$ cat src/rtl/sliding_tile_nxn_if.sv
// Port bundle between the sliding-tile engine and its input decoder / display consumers.
// The master drives moves, loads and shuffles; the slave (engine) returns board and status.
interface sliding_tile_nxn_if #(
   parameter int unsigned N  = 3,
   parameter int unsigned TW = 4,
   parameter int unsigned CW = 16
);
   logic                  move_val;
   logic [1:0]            direction;
   logic                  load;
   logic [N*N*TW-1:0]     load_board;
   logic                  shuffle_start;
   logic [15:0]           seed;
   logic [N*N*TW-1:0]     board;
   logic [1:0]            space_row;
   logic [1:0]            space_col;
   logic                  ready;
   logic                  solved;
   logic                  illegal;
   logic [CW-1:0]         move_count;

   modport master (
      output move_val, direction, load, load_board, shuffle_start, seed,
      input  board, space_row, space_col, ready, solved, illegal, move_count
   );

   modport slave (
      input  move_val, direction, load, load_board, shuffle_start, seed,
      output board, space_row, space_col, ready, solved, illegal, move_count
   );
endinterface

$ cat src/rtl/sliding_tile_nxn.sv
// N x N sliding-tile puzzle engine: player moves, board load, LFSR shuffle,
// saturating move counter and illegal-move pulse.
module sliding_tile_nxn #(
   parameter int unsigned N          = 3,
   parameter int unsigned TW         = 4,
   parameter int unsigned CW         = 16,
   parameter int unsigned SHUF_MOVES = 32
) (
   input logic               clk,
   input logic               reset,
   sliding_tile_nxn_if.slave bus
);
   localparam int unsigned CELLS = N * N;
   localparam int unsigned IW    = $clog2(CELLS);
   localparam int unsigned RW    = $clog2(SHUF_MOVES + 1);

   typedef enum logic {StPlay, StShuffle} state_e;

   state_e          state_q, state_d;
   logic [TW-1:0]   cells_q [CELLS];
   logic [TW-1:0]   cells_d [CELLS];
   logic [TW-1:0]   load_cells [CELLS];
   logic [TW-1:0]   swap_cells [CELLS];
   logic [1:0]      row_q, row_d, col_q, col_d;
   logic [15:0]     lfsr_q, lfsr_d, lfsr_next;
   logic [RW-1:0]   remaining_q, remaining_d;
   logic [CW-1:0]   count_q, count_d;
   logic            illegal_q, illegal_d;

   logic            zero_found;
   logic [1:0]      zero_row, zero_col;
   logic [1:0]      move_dir, nb_row, nb_col;
   logic            move_legal;
   logic [IW-1:0]   space_idx, nb_idx;
   logic [N*N*TW-1:0] board_flat;
   logic            solved_c;

   // Unpack the load bus and find the lowest-index zero (descending scan, last hit wins).
   always_comb begin
      zero_found = 1'b0;
      zero_row   = '0;
      zero_col   = '0;
      for (int i = 0; i < int'(CELLS); i++) begin
         load_cells[i] = bus.load_board[i*TW +: TW];
      end
      for (int r = int'(N) - 1; r >= 0; r--) begin
         for (int c = int'(N) - 1; c >= 0; c--) begin
            if (load_cells[r*int'(N) + c] == '0) begin
               zero_found = 1'b1;
               zero_row   = 2'(r);
               zero_col   = 2'(c);
            end
         end
      end
   end

   // Direction comes from the player in PLAY and from the LFSR during a shuffle.
   always_comb begin
      move_dir   = (state_q == StShuffle) ? lfsr_q[1:0] : bus.direction;
      nb_row     = row_q;
      nb_col     = col_q;
      move_legal = 1'b0;
      case (move_dir)
         2'b00: begin
            move_legal = (col_q != 2'd0);
            nb_col     = col_q - 2'd1;
         end
         2'b01: begin
            move_legal = (32'(col_q) < N - 1);
            nb_col     = col_q + 2'd1;
         end
         2'b10: begin
            move_legal = (row_q != 2'd0);
            nb_row     = row_q - 2'd1;
         end
         default: begin
            move_legal = (32'(row_q) < N - 1);
            nb_row     = row_q + 2'd1;
         end
      endcase
      space_idx = IW'(32'(row_q) * N + 32'(col_q));
      nb_idx    = IW'(32'(nb_row) * N + 32'(nb_col));
      swap_cells            = cells_q;
      swap_cells[space_idx] = cells_q[nb_idx];
      swap_cells[nb_idx]    = cells_q[space_idx];
   end

   always_comb begin
      state_d     = state_q;
      cells_d     = cells_q;
      row_d       = row_q;
      col_d       = col_q;
      lfsr_d      = lfsr_q;
      remaining_d = remaining_q;
      count_d     = count_q;
      illegal_d   = 1'b0;
      lfsr_next   = {lfsr_q[14:0], lfsr_q[15] ^ lfsr_q[13] ^ lfsr_q[12] ^ lfsr_q[10]};
      case (state_q)
         StPlay: begin
            if (bus.load) begin
               if (zero_found) begin
                  cells_d = load_cells;
                  row_d   = zero_row;
                  col_d   = zero_col;
                  count_d = '0;
               end else begin
                  illegal_d = 1'b1;
               end
            end else if (bus.shuffle_start) begin
               lfsr_d      = (bus.seed == 16'h0000) ? 16'h0001 : bus.seed;
               remaining_d = RW'(SHUF_MOVES);
               state_d     = StShuffle;
            end else if (bus.move_val) begin
               if (move_legal) begin
                  cells_d = swap_cells;
                  row_d   = nb_row;
                  col_d   = nb_col;
                  if (count_q != '1) count_d = count_q + CW'(1);
               end else begin
                  illegal_d = 1'b1;
               end
            end
         end
         StShuffle: begin
            lfsr_d = lfsr_next;
            if (move_legal) begin
               cells_d     = swap_cells;
               row_d       = nb_row;
               col_d       = nb_col;
               remaining_d = remaining_q - RW'(1);
               if (remaining_q == RW'(1)) begin
                  state_d = StPlay;
                  count_d = '0;
               end
            end
         end
         default: state_d = StPlay;
      endcase
   end

   always_ff @(posedge clk or posedge reset) begin
      if (reset) begin
         state_q     <= StPlay;
         for (int i = 0; i < int'(CELLS); i++) begin
            cells_q[i] <= (i == int'(CELLS) - 1) ? '0 : TW'(i + 1);
         end
         row_q       <= 2'(N - 1);
         col_q       <= 2'(N - 1);
         lfsr_q      <= 16'h0001;
         remaining_q <= '0;
         count_q     <= '0;
         illegal_q   <= 1'b0;
      end else begin
         state_q     <= state_d;
         cells_q     <= cells_d;
         row_q       <= row_d;
         col_q       <= col_d;
         lfsr_q      <= lfsr_d;
         remaining_q <= remaining_d;
         count_q     <= count_d;
         illegal_q   <= illegal_d;
      end
   end

   always_comb begin
      solved_c = 1'b1;
      for (int i = 0; i < int'(CELLS); i++) begin
         board_flat[i*TW +: TW] = cells_q[i];
         if (cells_q[i] != ((i == int'(CELLS) - 1) ? TW'(0) : TW'(i + 1))) solved_c = 1'b0;
      end
   end

   assign bus.board      = board_flat;
   assign bus.space_row  = row_q;
   assign bus.space_col  = col_q;
   assign bus.ready      = (state_q == StPlay);
   assign bus.solved     = solved_c;
   assign bus.illegal    = illegal_q;
   assign bus.move_count = count_q;
endmodule
$ cat src/flat_wrapper.sv
// flat-port wrapper written by rule: the top's interface ports become plain ports
module sliding_tile_nxn_flat 
#(
   parameter int unsigned N          = 3,
   parameter int unsigned TW         = 4,
   parameter int unsigned CW         = 16,
   parameter int unsigned SHUF_MOVES = 32
)
  (clk, reset, bus_move_val, bus_direction, bus_load, bus_load_board, bus_shuffle_start, bus_seed, bus_board, bus_space_row, bus_space_col, bus_ready, bus_solved, bus_illegal, bus_move_count);
  sliding_tile_nxn_if #(.N(N), .TW(TW), .CW(CW)) bus_i ();
  input logic clk;
  input logic reset;
  input wire logic [$bits(bus_i.move_val)-1:0] bus_move_val;
  input wire logic [$bits(bus_i.direction)-1:0] bus_direction;
  input wire logic [$bits(bus_i.load)-1:0] bus_load;
  input wire logic [$bits(bus_i.load_board)-1:0] bus_load_board;
  input wire logic [$bits(bus_i.shuffle_start)-1:0] bus_shuffle_start;
  input wire logic [$bits(bus_i.seed)-1:0] bus_seed;
  output wire logic [$bits(bus_i.board)-1:0] bus_board;
  output wire logic [$bits(bus_i.space_row)-1:0] bus_space_row;
  output wire logic [$bits(bus_i.space_col)-1:0] bus_space_col;
  output wire logic [$bits(bus_i.ready)-1:0] bus_ready;
  output wire logic [$bits(bus_i.solved)-1:0] bus_solved;
  output wire logic [$bits(bus_i.illegal)-1:0] bus_illegal;
  output wire logic [$bits(bus_i.move_count)-1:0] bus_move_count;
  assign bus_i.move_val = bus_move_val;
  assign bus_i.direction = bus_direction;
  assign bus_i.load = bus_load;
  assign bus_i.load_board = bus_load_board;
  assign bus_i.shuffle_start = bus_shuffle_start;
  assign bus_i.seed = bus_seed;
  assign bus_board = bus_i.board;
  assign bus_space_row = bus_i.space_row;
  assign bus_space_col = bus_i.space_col;
  assign bus_ready = bus_i.ready;
  assign bus_solved = bus_i.solved;
  assign bus_illegal = bus_i.illegal;
  assign bus_move_count = bus_i.move_count;
  sliding_tile_nxn #(.N(N), .TW(TW), .CW(CW), .SHUF_MOVES(SHUF_MOVES)) u_core (.clk(clk), .reset(reset), .bus(bus_i));
endmodule
$ cat config.mk
export PLATFORM = asap7
export DESIGN_NAME = sliding_tile_nxn_flat
export DESIGN_NICKNAME = d
export VERILOG_FILES = /design/src/rtl/sliding_tile_nxn_if.sv /design/src/rtl/sliding_tile_nxn.sv /design/src/flat_wrapper.sv
export SDC_FILE = /design/constraint.sdc
export NUM_CORES = 1
export LEC_CHECK = 0
export BUFFER_PORTS_ARGS = -buffer_cell BUFx2_ASAP7_75t_R
export CORE_ASPECT_RATIO = 0.8
export CORE_MARGIN = 3
export CORE_UTILIZATION = 50
export CORNER = TC
export DETAILED_ROUTE_END_ITERATION = 12
export PLACE_DENSITY_LB_ADDON = 0.25
export SLEW_MARGIN = 15
export SYNTH_ARGS = -nofsm -noshare
export SYNTH_HDL_FRONTEND = slang
export SYNTH_SLANG_ARGS = --single-unit
$ cat constraint.sdc
# times in ps, capacitances in fF
create_clock -name clk -period 570 [get_ports clk]
set_input_delay 57 -clock clk [delete_from_list [all_inputs] [get_ports clk]]
set_output_delay 57 -clock clk [all_outputs]
set_load 10 [all_outputs]
Word-level counts from Yosys, hierarchy flattened --
Index checks and enable logic that the tools add are counted.
Cells by class: bitwise gates (word level) 6, add/subtract/negate cells 8, multiply operators 2, reduce and logical (&&, ||, !) cells 21, equality and inequality tests 21, $lt $le $gt $ge 6, multiplexer cells 97
Operators with widths (number):
- 36-bit 2-to-1 mux | 5
- 16-bit 2-to-1 mux | 11
- 36-bit bitwise mux | 2
- 36-bit case mux with 2 select lines | 1
- 16-bit case mux with 2 select lines | 2
- 2-bit 2-to-1 mux | 28
- 4-bit logical NOT | 9
- 4-bit binary-select mux with 4-bit select | 2
- 4-bit demux with 4-bit select | 2
- 1-bit 2-to-1 mux | 28
- 4-bit 2-to-1 mux | 6
- 6-bit 2-to-1 mux | 3
- 16-bit by 1-bit adder with 16-bit output (second input constant) | 1
- 16-bit logical NOT | 1
- 16-bit inequality test (second input constant) | 1
- 4-bit by 3-bit inequality test with 1-bit output (second input constant) | 4
- 2-bit case mux with 2 select lines | 4
- 6-bit case mux with 2 select lines | 1
- 5-bit greater-or-equal comparator (second input constant) | 2
- 5-bit by 1-bit less-than comparator with 1-bit output (second input constant) | 2
- 4-bit NOT with 5-bit output | 2
- 3-bit by 2-bit inequality test with 1-bit output (second input constant) | 3
- 4-bit by 2-bit adder with 4-bit output | 2
- 2-bit by 2-bit multiplier with 4-bit output (second input constant) | 2
- other kinds (24) | 37
Storage, ports and cells: output and inout port bits 59, logic and storage cells 177, register bits 80

Longest topological paths before layout --
Gate-level depths: netlist (run 1).
depth after elaboration 17, mapped depth 16

Worst setup path after synthesis (run 1) --
Ideal clock, no wire load.
kind register to register, start register u_core.state_q, end register u_core.cells_q, in the netlist u_core.bus.board[0], buffers on the path 2, clock period less this slack 623.5 ps, setup time 27.3 ps, slack -53.5 ps, arrival time 596.2 ps, cell stages (with the launch flop) 17, path through DFFASRHQNx1 > BUFx6f > NOR2x1 > AO21x1 > XNOR2x2 > AND2x2 > XNOR2x2 > FAx1 > BUFx2 > AND2x2 > AO21x1 > OR3x1 > AO21x1 > AO21x1 > OA211x2 > AO21x1 > AOI21x1
Between the ends: cells in the longest elaborated chain, start to end 17
RTL lines:
- start: declaration | RTL line sliding_tile_nxn.sv:19 | state_e state_q, state_d;
- start signal: assignment | RTL line sliding_tile_nxn.sv:143 | state_q <= StPlay;
- start signal: assignment | RTL line sliding_tile_nxn.sv:154 | state_q <= state_d;
- 2-bit 2-to-1 mux | RTL line sliding_tile_nxn.sv:59 | move_dir = (state_q == StShuffle) ? lfsr_q[1:0] : bus.direction;
- 2-bit by 1-bit == test with 1-bit output or 2-bit logical NOT (tied branches) | RTL line sliding_tile_nxn.sv:63 | case (move_dir)
- 2-bit OR reduction (no line)
- 2-bit case mux with 2 select lines | RTL line sliding_tile_nxn.sv:63
- 2-bit by 2-bit multiplier with 4-bit output | RTL line sliding_tile_nxn.sv:82 | nb_idx = IW'(32'(nb_row) * N + 32'(nb_col));
- 4-bit by 2-bit adder with 4-bit output | RTL line sliding_tile_nxn.sv:82
- 4-bit NOT with 5-bit output (not written as such) | RTL line sliding_tile_nxn.sv:84, sliding_tile_nxn.sv:85
- 5-bit greater-or-equal comparator (not written as such) (tied with other cells) | RTL line sliding_tile_nxn.sv:85 | swap_cells[nb_idx] = cells_q[space_idx];
- 1-bit logical AND (not written as such) or 4-bit 2-to-1 mux (tied branches) | RTL line sliding_tile_nxn.sv:85, sliding_tile_nxn.sv:84
- 4-bit 2-to-1 mux, on equally long branches | RTL line sliding_tile_nxn.sv:85, sliding_tile_nxn.sv:84
- 4-bit demux with 4-bit select or 36-bit bitwise mux (tied branches) | RTL line sliding_tile_nxn.sv:85, sliding_tile_nxn.sv:84
- 36-bit bitwise mux | RTL line sliding_tile_nxn.sv:85
- 36-bit 2-to-1 mux | RTL line sliding_tile_nxn.sv:114, sliding_tile_nxn.sv:126
- 36-bit 2-to-1 mux | RTL line sliding_tile_nxn.sv:113 | end else if (bus.move_val) begin
- 36-bit 2-to-1 mux | RTL line sliding_tile_nxn.sv:109 | end else if (bus.shuffle_start) begin
- 36-bit 2-to-1 mux | RTL line sliding_tile_nxn.sv:100 | if (bus.load) begin
- 36-bit case mux with 2 select lines | RTL line sliding_tile_nxn.sv:98 | case (state_q)
- end signal: indexed assignment | RTL line sliding_tile_nxn.sv:145 | cells_q[i] <= (i == int'(CELLS) - 1) ? '0 : TW'(i + 1);
- end signal: assignment | RTL line sliding_tile_nxn.sv:155 | cells_q <= cells_d;
- end: declaration | RTL line sliding_tile_nxn.sv:20 | logic [TW-1:0] cells_q [CELLS];
Several ways; a longest one is shown, not always the timed one. The select of a mux whose other input is x is not followed. A chain may end at the register's enable or synchronous reset.

Worst setup path after layout (run 1) --
start register u_core.state_q, end register u_core.cells_q, in the netlist u_core.bus.board[19]
Same word-level chain as after synthesis.

==> results of run 1 <==
-- synthesized netlist by cell type (3+ instances only) --
cell type and instances:
OR4x1 23, DFFASRHQNx1 80, AO221x1 16, NOR2x1 10
OR3x1 36, BUFx2 36, AND5x1 4, NAND2x1 47
XNOR2x2 16, AOI21x1 49, OA21x2 47, OA22x2 3
AO32x1 8, AO21x1 95, INVx1 89, OAI22x1 29
OR5x1 3, OR2x2 5, AND4x1 14, AND3x1 40
BUFx6f 6, OAI21x1 14, AND2x2 60, OA222x2 4
OA211x2 29, AOI211x1 11
-- routing by layer --
| layer | share of wire | routed length [um] |
|---|---|---|
| M5 | 0.043 | 127 |
| M4 | 0.17 | 491 |
| M7 | 0 | 0 |
| M2 | 0.34 | 986 |
| M6 | 0.00068 | 2 |
| M3 | 0.45 | 1310 |
-- sequential cells by signal, summed over array words and instances (netlist names) --
name	count
u_core.state_q	1
u_core.bus.space_row	2
u_core.bus.move_count	16
u_core.lfsr_q	16
u_core.bus.space_col	2
u_core.remaining_q	6
u_core.bus.board	36
u_core.bus.illegal	1
-- cell type report --
class                           count  area share
Clock inverter                      5     0.00414
Inverter                           91      0.0349
Multi-Input combinational cell    581       0.534
Tie cell                           80      0.0301
Tap cell                           92      0.0231
Sequential cell                    80       0.261
Timing Repair Buffer              155       0.102
Clock buffer                       11      0.0103
-- worst reg2reg max path, stage delays in order, from the launching register on --
cell         delay [ps]
DFFASRHQNx1          79
BUFx3                30
AND2x2               23
AO32x1               33
XNOR2x2              33
INVx2                11
FAx1                 50
BUFx3                28
BUFx6f               21
AND2x2               22
AO211x2              26
AND2x2               21
OR4x1                38
AO31x2               23
OA211x2              55
AOI211x1             25
OA21x2               27
-- layout by cell type (no fill, tap or decap), types with 9 or more instances in the layout --
master and count:
TIEHIx1 80, OA211x2 29, NOR2x1 10, AOI21x1 49
AO21x1 95, XNOR2x2 16, BUFx2 120, AND2x2 60
AND4x1 14, DFFASRHQNx1 80, OAI21x1 14, OR4x1 23
AO221x1 16, BUFx4 9, OAI22x1 29, OA21x2 47
AND3x1 40, OR3x1 34, BUFx3 35, INVx1 87
AOI211x1 11, NAND2x1 47
-- metrics by stage --
step | instances | instance area [um^2]
floorplan | 877 | 104
global placement | 1070 | 114
detailed placement | 1070 | 114
CTS | 1087 | 116
global route | 1095 | 116
finish | 1095 | 116
-- worst max-delay path by stage --
stage / startpoint / endpoint / depth (start not counted)
floorplan: u_core.state_q$_DFF_PP0_ / u_core.bus.board[1]$_DFFE_PP0P_ / 16
global placement: u_core.state_q$_DFF_PP0_ / u_core.bus.board[7]$_DFFE_PP0P_ / 15
detailed placement: u_core.state_q$_DFF_PP0_ / u_core.bus.board[7]$_DFFE_PP0P_ / 15
CTS: u_core.state_q$_DFF_PP0_ / u_core.bus.board[19]$_DFFE_PP0P_ / 15
global route: u_core.state_q$_DFF_PP0_ / u_core.bus.board[19]$_DFFE_PP0P_ / 16
finish: u_core.state_q$_DFF_PP0_ / u_core.bus.board[19]$_DFFE_PP0P_ / 16
-- what timing repair did --
item,in CTS,in global routing
hold endpoints to repair,0,0
pin swaps,1,5
gates cloned,0,2
gates resized for setup,1,2
setup buffers,1,6
setup endpoints to repair,29,29
-- cell families (layout without fill, tap and decap cells) --
kind of cell | count (synthesis) | after routing | synth area share
AOI/OAI and AO/OA | 314 | 314 | 0.360
adders and majority gates | 2 | 2 | 0.00407
buffers and inverters | 136 | 262 | 0.0779
xor gates and xnor gates | 20 | 20 | 0.0324
other | 1 | 80 | 0.000436
DFF | 80 | 80 | 0.302
and+or+nand+nor | 245 | 245 | 0.223
==> qor.yml, run 1 <==
grt:
  grt_pass1_wl_mm: 4.37
  grtUsagem3: 0.156
  grt_use_m4: 0.0432
  grt.total_usage: 0.0837
  overflow: 0
  use_m2: 0.185
  busiest_layer: "M2"
  grt_max_degree: 46
  grt_pass1_vias: 7726
logic_synthesis:
  netlist_area_um2: 100
  async_reset_ff_frac: 1.00
  synth_top_flop_cell: "DFFASRHQNx1"
  syn_avg_cell_area_um2: 0.126
  yosysWarnings: 1
  yosysTopAreaCell: "DFFASRHQNx1"
  yosys.cell_types.count: 44
  yosys.area.top_type_share: 0.302
  synth_cells: 798
  yosysSeqAreaShare: 0.302
  synth_seq_cells: 80
  synth_area_leaders: "DFFASRHQNx1, AO21x1, AOI21x1"
critical_path:
  r2r_end: "u_core.bus.board[19]$_DFFE_PP0P_"
  path_class: "reg2reg"
  required_ps: 620
  critPathCaptureType: "flop"
  worst-r2r-setup-slack_ps: 8
  worstRegToRegCells: 16
  cpPeakStageDelay_ps: 79
  worstPathArrival_ps: 612
  critical_path.most_common_cell: "AND2x2"
  crit_family: "compound AO/OA/AOI/OAI gates"
  crit_path_cell_trace: "BUFx3 > AND2x2 > AO32x1 > XNOR2x2 > INVx2 > FAx1 > BUFx3 > BUFx6f > AND2x2 > AO211x2 > AND2x2 > OR4x1 > AO31x2 > OA211x2 > AOI211x1 > OA21x2"
  crit_buf_inv: 4
  path_max_fanout: 8
  start_kind: "flop"
  reg2reg_from: "u_core.state_q$_DFF_PP0_"
  crit_slowest_cell: "DFFASRHQNx1"
place:
  dp.final_hpwl_mm: 2.29
  port_buffers: 117
  place.gp.congestion: 0.645
  place_ws_ps: -18.0
hold_path:
  hold_end: "u_core.bus.board[2]$_DFFE_PP0P_"
  whs_path_depth: 3
  hp-start: "bus_load_board[2]"
  holdCritPathClass: "in2reg"
clocking:
  htreeDepth: 3
  cts_buffers: 9
  cts_tree: "done"
  ctsHoldBuffers: 0
  ctsLongestPathBuffers: 2
  cts_sinks: 80
  clock_latency_ps: 68
  clk_pin_slew_ps: 28
  clk_root_buffer_cell: "BUFx4"
timing:
  min_period_over_period: 0.986
  max_slew_margin: 0.264
  maxSlewViolCount: 0
  hold_violations: 0
  clock_skew_ps: 5.29
  setup_ws_ps: 8.11
  timing.fmax_mhz: 1780
  worst-slew-pin-transition_ps: 235
  setup_viol: 0
  min_period_ps: 562
  finalHoldWorstSlack_ps: 10.7
  fin_setup_tns_ps: 0
detailed_routing:
  via_per_inst: 8.23
  vias: 9009
  drc: 0
  drtPass1Iterations: 4
  drt-total-wl_mm: 2.92
  ant_nets: 0
  avgRoutedWirePerCell_um: 2.67
  drtIter0Drc: 312
finish:
  utilization: 0.594
  fillers: 1170
  synthToLayoutAreaGrowth_pct: 15.9
  drive_gt1_frac: 0.347
  regArea_um2: 30.3
  final_nets: 1059
  diodes: 0
  multi_input_area_um2: 62.1
die:
  core-area_um2: 196
  dieWidth_um: 21.8
  row_count: 46
  dieHeight_um: 18.7
  dieArea_um2: 408
  io_pins: 118
  initial_core_util: 0.512
status:
  status: "complete, no violations"
job:
  drv_cap: 0
Power of run 1 is left out: the tool's default activity adds up to more than one toggle a clock period on the data nets, which glitch-free logic cannot reach.
==> inputs of run 2 (changes only) <==
--- a/config.mk
+++ b/config.mk
@@ -7,10 +7,10 @@
 export LEC_CHECK = 0
 export BUFFER_PORTS_ARGS = -buffer_cell BUFx2_ASAP7_75t_R
 export CORE_ASPECT_RATIO = 0.8
-export CORE_MARGIN = 3
 export CORE_UTILIZATION = 50
 export CORNER = TC
 export DETAILED_ROUTE_END_ITERATION = 12
+export GPL_TIMING_DRIVEN = 0
 export PLACE_DENSITY_LB_ADDON = 0.25
 export SLEW_MARGIN = 15
 export SYNTH_ARGS = -nofsm -noshare
==> qor.yml, run 2 (synthesis gave the netlist of run 1 again) <==
status:
  status: "complete, but fails checks"
  violations: "negative setup slack"
timing:
  hold_violations: 0
  clock_skew_ps: 5.21
  setup_ws_ps: -1.78
  min_period_over_period: 1.00
  maxSlewViolCount: 0
  min_period_ps: 572
  setup_viol: 7
  timing.fmax_mhz: 1750
  worst-slew-pin-transition_ps: 119
  rsz0062_at_grt: "yes"
  max_slew_margin: 0.627
die:
  initial_core_util: 0.512
  core-area_um2: 196
  dieWidth_um: 17.8
  row_count: 46
  io_pins: 118
  dieArea_um2: 262
  dieHeight_um: 14.7
critical_path:
  path_class: "reg2reg"
  worstPathArrival_ps: 621
  critPathCaptureType: "flop"
  start_kind: "flop"
  required_ps: 620
  path_max_fanout: 7
finish:
  final_common_cell: "BUFx2"
  diodes: 0
  drive_gt1_frac: 0.362
  synthToLayoutAreaGrowth_pct: 18.8
  utilization: 0.608
  final_nets: 1080
  final_cells: 1116
  largest_reg_flops: 36
  layout_common_cells: "BUFx2, AO21x1, INVx1"
clocking:
  clk_pin_slew_ps: 31
  clock_latency_ps: 68
  cts_buffers: 9
  ctsHoldBuffers: 0
  clk_root_buffer_cell: "BUFx4"
  cts_sinks: 80
  htreeDepth: 3
  ctsLongestPathBuffers: 2
  cts_tree: "done"
grt:
  grt_pass1_vias: 7835
  grt_use_m4: 0.0490
  grtUsagem3: 0.238
  grt_max_degree: 38
  grt.total_usage: 0.127
  use_m2: 0.306
  grt_pass1_wl_mm: 4.18
  overflow: 0
  busiest_layer: "M2"
detailed_routing:
  via_per_inst: 8.04
  drtPass1Iterations: 5
  vias: 8969
  drtIter0Drc: 238
  avgRoutedWirePerCell_um: 2.50
  drt-total-wl_mm: 2.79
  ant_nets: 0
  drc: 0
place:
  port_buffers: 117
  dp.final_hpwl_mm: 2.16
  place.gp.congestion: 0.695
  dp_cells: 1088
hold_path:
  holdCritPathClass: "in2async"
job:
  drv_cap: 0
## run 2: cell count changes in the layout (fill, tap and decap cells not counted), sizes merged
cell | previous run | this run
BUF | 166 | 186
CKINVDC | 0 | 2
INV | 96 | 95
## run 2: critical path, stage by stage, from the launching register on
cell and delay [ps]:
DFFASRHQNx1 81, BUFx6f 29, NOR2x1 10, AO21x1 27, XNOR2x2 30, AND2x2 20, XNOR2x2 38, FAx1 49
BUFx3 28, BUFx6f 21, AND2x4 18, AO21x1 21, OR3x1 28, AO21x1 22, AO21x1 27, OA211x2 53
AO21x1 31, AOI21x1 12
## run 2: metal layers
metal	up-vias	wire length, um
M2	4803	1020
M1	3244	-
M5	4	82
M3	801	1270
M4	117	405
M6	0	10
M7	-	0
## run 2: what timing repair did
| item | 4_1_cts | 5_1_grt |
|---|---|---|
| setup buffers | 9 | 3 |
| setup endpoints to repair | 36 | 34 |
| resized for setup | 4 | 3 |
| pin swaps | 20 | 22 |
| gates cloned | 0 | 1 |
## run 2: layout make-up
type / instances / area [um^2]
clock buffers: 10 / 1.12
well taps: 92 / 2.68
inverters: 91 / 4.08
repair buffers: 132 / 10.2
multi-input cells: 581 / 62.2
clock inverters: 6 / 1.15
flip-flops and latches: 80 / 30.3
tie cells: 80 / 3.50
fillers: 1131 / 76.7
plain buffers: 44 / 3.79
## run 2: per-stage QoR
step / setup slack [ps] / hold WS (ps) / setup TNS, ps / area [um^2]
after floorplan: -45.4 / 54.1 / -1314 / 104
after global placement: -44.1 / 55.4 / -1130 / 115
after detailed placement: -46.2 / 56.1 / -1181 / 116
after CTS: 1.06 / 2.62 / 0 / 119
after global routing: -14.0 / 0.782 / -254 / 119
final: -1.78 / 3.30 / -6.46 / 119
## run 2: final timing paths
path | end | from | slack (ps) | cells past startpoint
worst max-delay path | u_core.bus.board[10]$_DFFE_PP0P_ | u_core.state_q$_DFF_PP0_ | -2 | 17
worst min-delay path | u_core.bus.move_count[12]$_DFFE_PP0P_ | reset | 3 | 2
worst max register to register | u_core.bus.board[10]$_DFFE_PP0P_ | u_core.state_q$_DFF_PP0_ | -2 | 17
worst min register to register | u_core.lfsr_q[3]$_DFFE_PP0P_ | u_core.lfsr_q[2]$_DFFE_PP0P_ | 53 | 1
max in group asynchronous | u_core.lfsr_q[0]$_DFFE_PP1P_ | reset | 456 | 3
min in group clk | u_core.bus.board[24]$_DFFE_PP1P_ | bus_load_board[24] | 8 | 3
Power of run 2 is left out for the same reason.
==> inputs of run 3 (changes only) <==
--- a/config.mk
+++ b/config.mk
@@ -11,7 +11,7 @@
 export CORNER = TC
 export DETAILED_ROUTE_END_ITERATION = 12
 export GPL_TIMING_DRIVEN = 0
-export PLACE_DENSITY_LB_ADDON = 0.25
+export PLACE_DENSITY = 0.74
 export SLEW_MARGIN = 15
 export SYNTH_ARGS = -nofsm -noshare
 export SYNTH_HDL_FRONTEND = slang
==> qor.yml, run 3 (synthesis gave the netlist of run 1 again) <==
detailed_routing:
  via_per_inst: 8.12
  ant_nets: 0
  drt-total-wl_mm: 2.84
  avgRoutedWirePerCell_um: 2.54
  drc: 0
  drtIter0Drc: 248
  drtPass1Iterations: 4
  vias: 9089
die:
  io_pins: 118
  dieHeight_um: 14.7
  row_count: 46
  initial_core_util: 0.512
  dieWidth_um: 17.8
  core-area_um2: 196
  dieArea_um2: 262
place:
  dp_cells: 1088
  dpl_cell_area_um2: 116
  port_buffers: 117
  dp.final_hpwl_mm: 2.18
  place_ws_ps: -49.4
  place.gp.congestion: 0.692
critical_path:
  worstPathArrival_ps: 614
  path_class: "reg2reg"
  crit_path_cell_trace: "BUFx6f > NOR2x1 > AO21x1 > XNOR2x2 > AND2x4 > XNOR2x2 > FAx1 > BUFx3 > BUFx6f > AND2x4 > AO21x1 > OR3x1 > AO21x1 > AO21x1 > OA211x2 > AO21x1 > AOI21x1"
  crit_slowest_cell: "DFFASRHQNx1"
  critical_path.most_common_cell: "AO21x1"
  reg2reg_from: "u_core.state_q$_DFF_PP0_"
  required_ps: 618
  crit_start: "u_core.state_q$_DFF_PP0_"
  start_kind: "flop"
  path_max_fanout: 7
  cpPeakStageDelay_ps: 80
  critPathCaptureType: "flop"
clocking:
  cts_buffers: 9
  cts_sinks: 80
  clk_root_buffer_cell: "BUFx4"
  htreeDepth: 3
  clk_pin_slew_ps: 31
  clock_latency_ps: 69
  cts_tree: "done"
  ctsLongestPathBuffers: 2
timing:
  clock_skew_ps: 5.77
  rsz0062_at_grt: "yes"
  max_slew_margin: 0.638
  setup_ws_ps: 4.20
  min_period_over_period: 0.993
  timing.fmax_mhz: 1770
  min_period_ps: 566
  hold_violations: 0
  worst-slew-pin-transition_ps: 116
  maxSlewViolCount: 0
  setup_viol: 0
hold_path:
  holdCritPathClass: "in2async"
grt:
  grt.total_usage: 0.130
  overflow: 0
  grt_max_degree: 37
  grt_pass1_vias: 8031
  grt_pass1_wl_mm: 4.29
finish:
  synthToLayoutAreaGrowth_pct: 19.0
  drive_gt1_frac: 0.365
  largest_reg_flops: 36
  final_cells: 1120
  layout_common_cells: "BUFx2, AO21x1, INVx1"
  diodes: 0
  final_common_cell: "BUFx2"
  final_nets: 1084
  postLayoutCellArea_um2: 119
job:
  drv_cap: 0
status:
  status: "complete, no violations"
==> run 3: worst paths after layout <==
| check | end | slack, ps | cells after the start |
|---|---|---|---|
| hold / removal | u_core.remaining_q[0]$_DFFE_PP0P_ | 8 | 3 |
| setup / recovery | u_core.bus.board[21]$_DFFE_PP1P_ | 4 | 17 |
| min in group clk | u_core.bus.board[24]$_DFFE_PP1P_ | 9 | 3 |
| hold reg to reg | u_core.lfsr_q[10]$_DFFE_PP0P_ | 54 | 1 |
| max in group asynchronous | u_core.bus.board[14]$_DFFE_PP1P_ | 468 | 4 |
| setup reg to reg | u_core.bus.board[21]$_DFFE_PP1P_ | 4 | 17 |
==> run 3: worst max-delay path: cells and delay by family (launching register included) <==
kind	cells	cell delay (ps)
xor gates and xnor gates	2	69
AOI/OAI and AO/OA	7	193
and+or+nand+nor	4	74
buffers and inverters	3	79
DFF	1	80
adders and majority gates	1	48
==> run 3: repair_timing <==
action                                  in CTS  in global routing
cloned                                       0                  1
hold buffers                                 1                  0
endpoints found under the setup margin      36                 32
setup buffers                               11                  3
hold endpoints to repair                    13                  0
resized for setup                            3                  5
pin swaps                                   11                 36
==> run 3: cell type report <==
class | count | area (um^2)
well taps | 92 | 2.68
clock buffers | 10 | 1.09
multi-input cells | 581 | 62.3
inverters | 91 | 4.08
repair buffers | 135 | 10.5
plain buffers | 45 | 3.94
flip-flops and latches | 80 | 30.3
fillers | 1176 | 76.5
clock inverters | 6 | 0.846
tie cells | 80 | 3.50
==> run 3: metrics by stage <==
stage                util  hold WS [ps]  setup TNS [ps]
floorplan               -          54.1           -1314
CTS                 0.606          7.66               0
finish              0.609          8.43               0
global route        0.609          5.43           -46.5
detailed placement  0.591          55.6           -1284
global placement    0.587          55.2           -1070
==> run 3: layer usage <==
metal  vias up  wire length, um  part of all wire  global-route usage
M1        3253                -                 -                   -
M3         821             1290              0.45               0.248
M7           -                0                 0                   0
M2        4922             1030              0.36               0.317
M5           0               66             0.023              0.0255
M6           0                0                 0                   0
M4          93              458              0.16              0.0478
Power of run 3 is left out for the same reason.
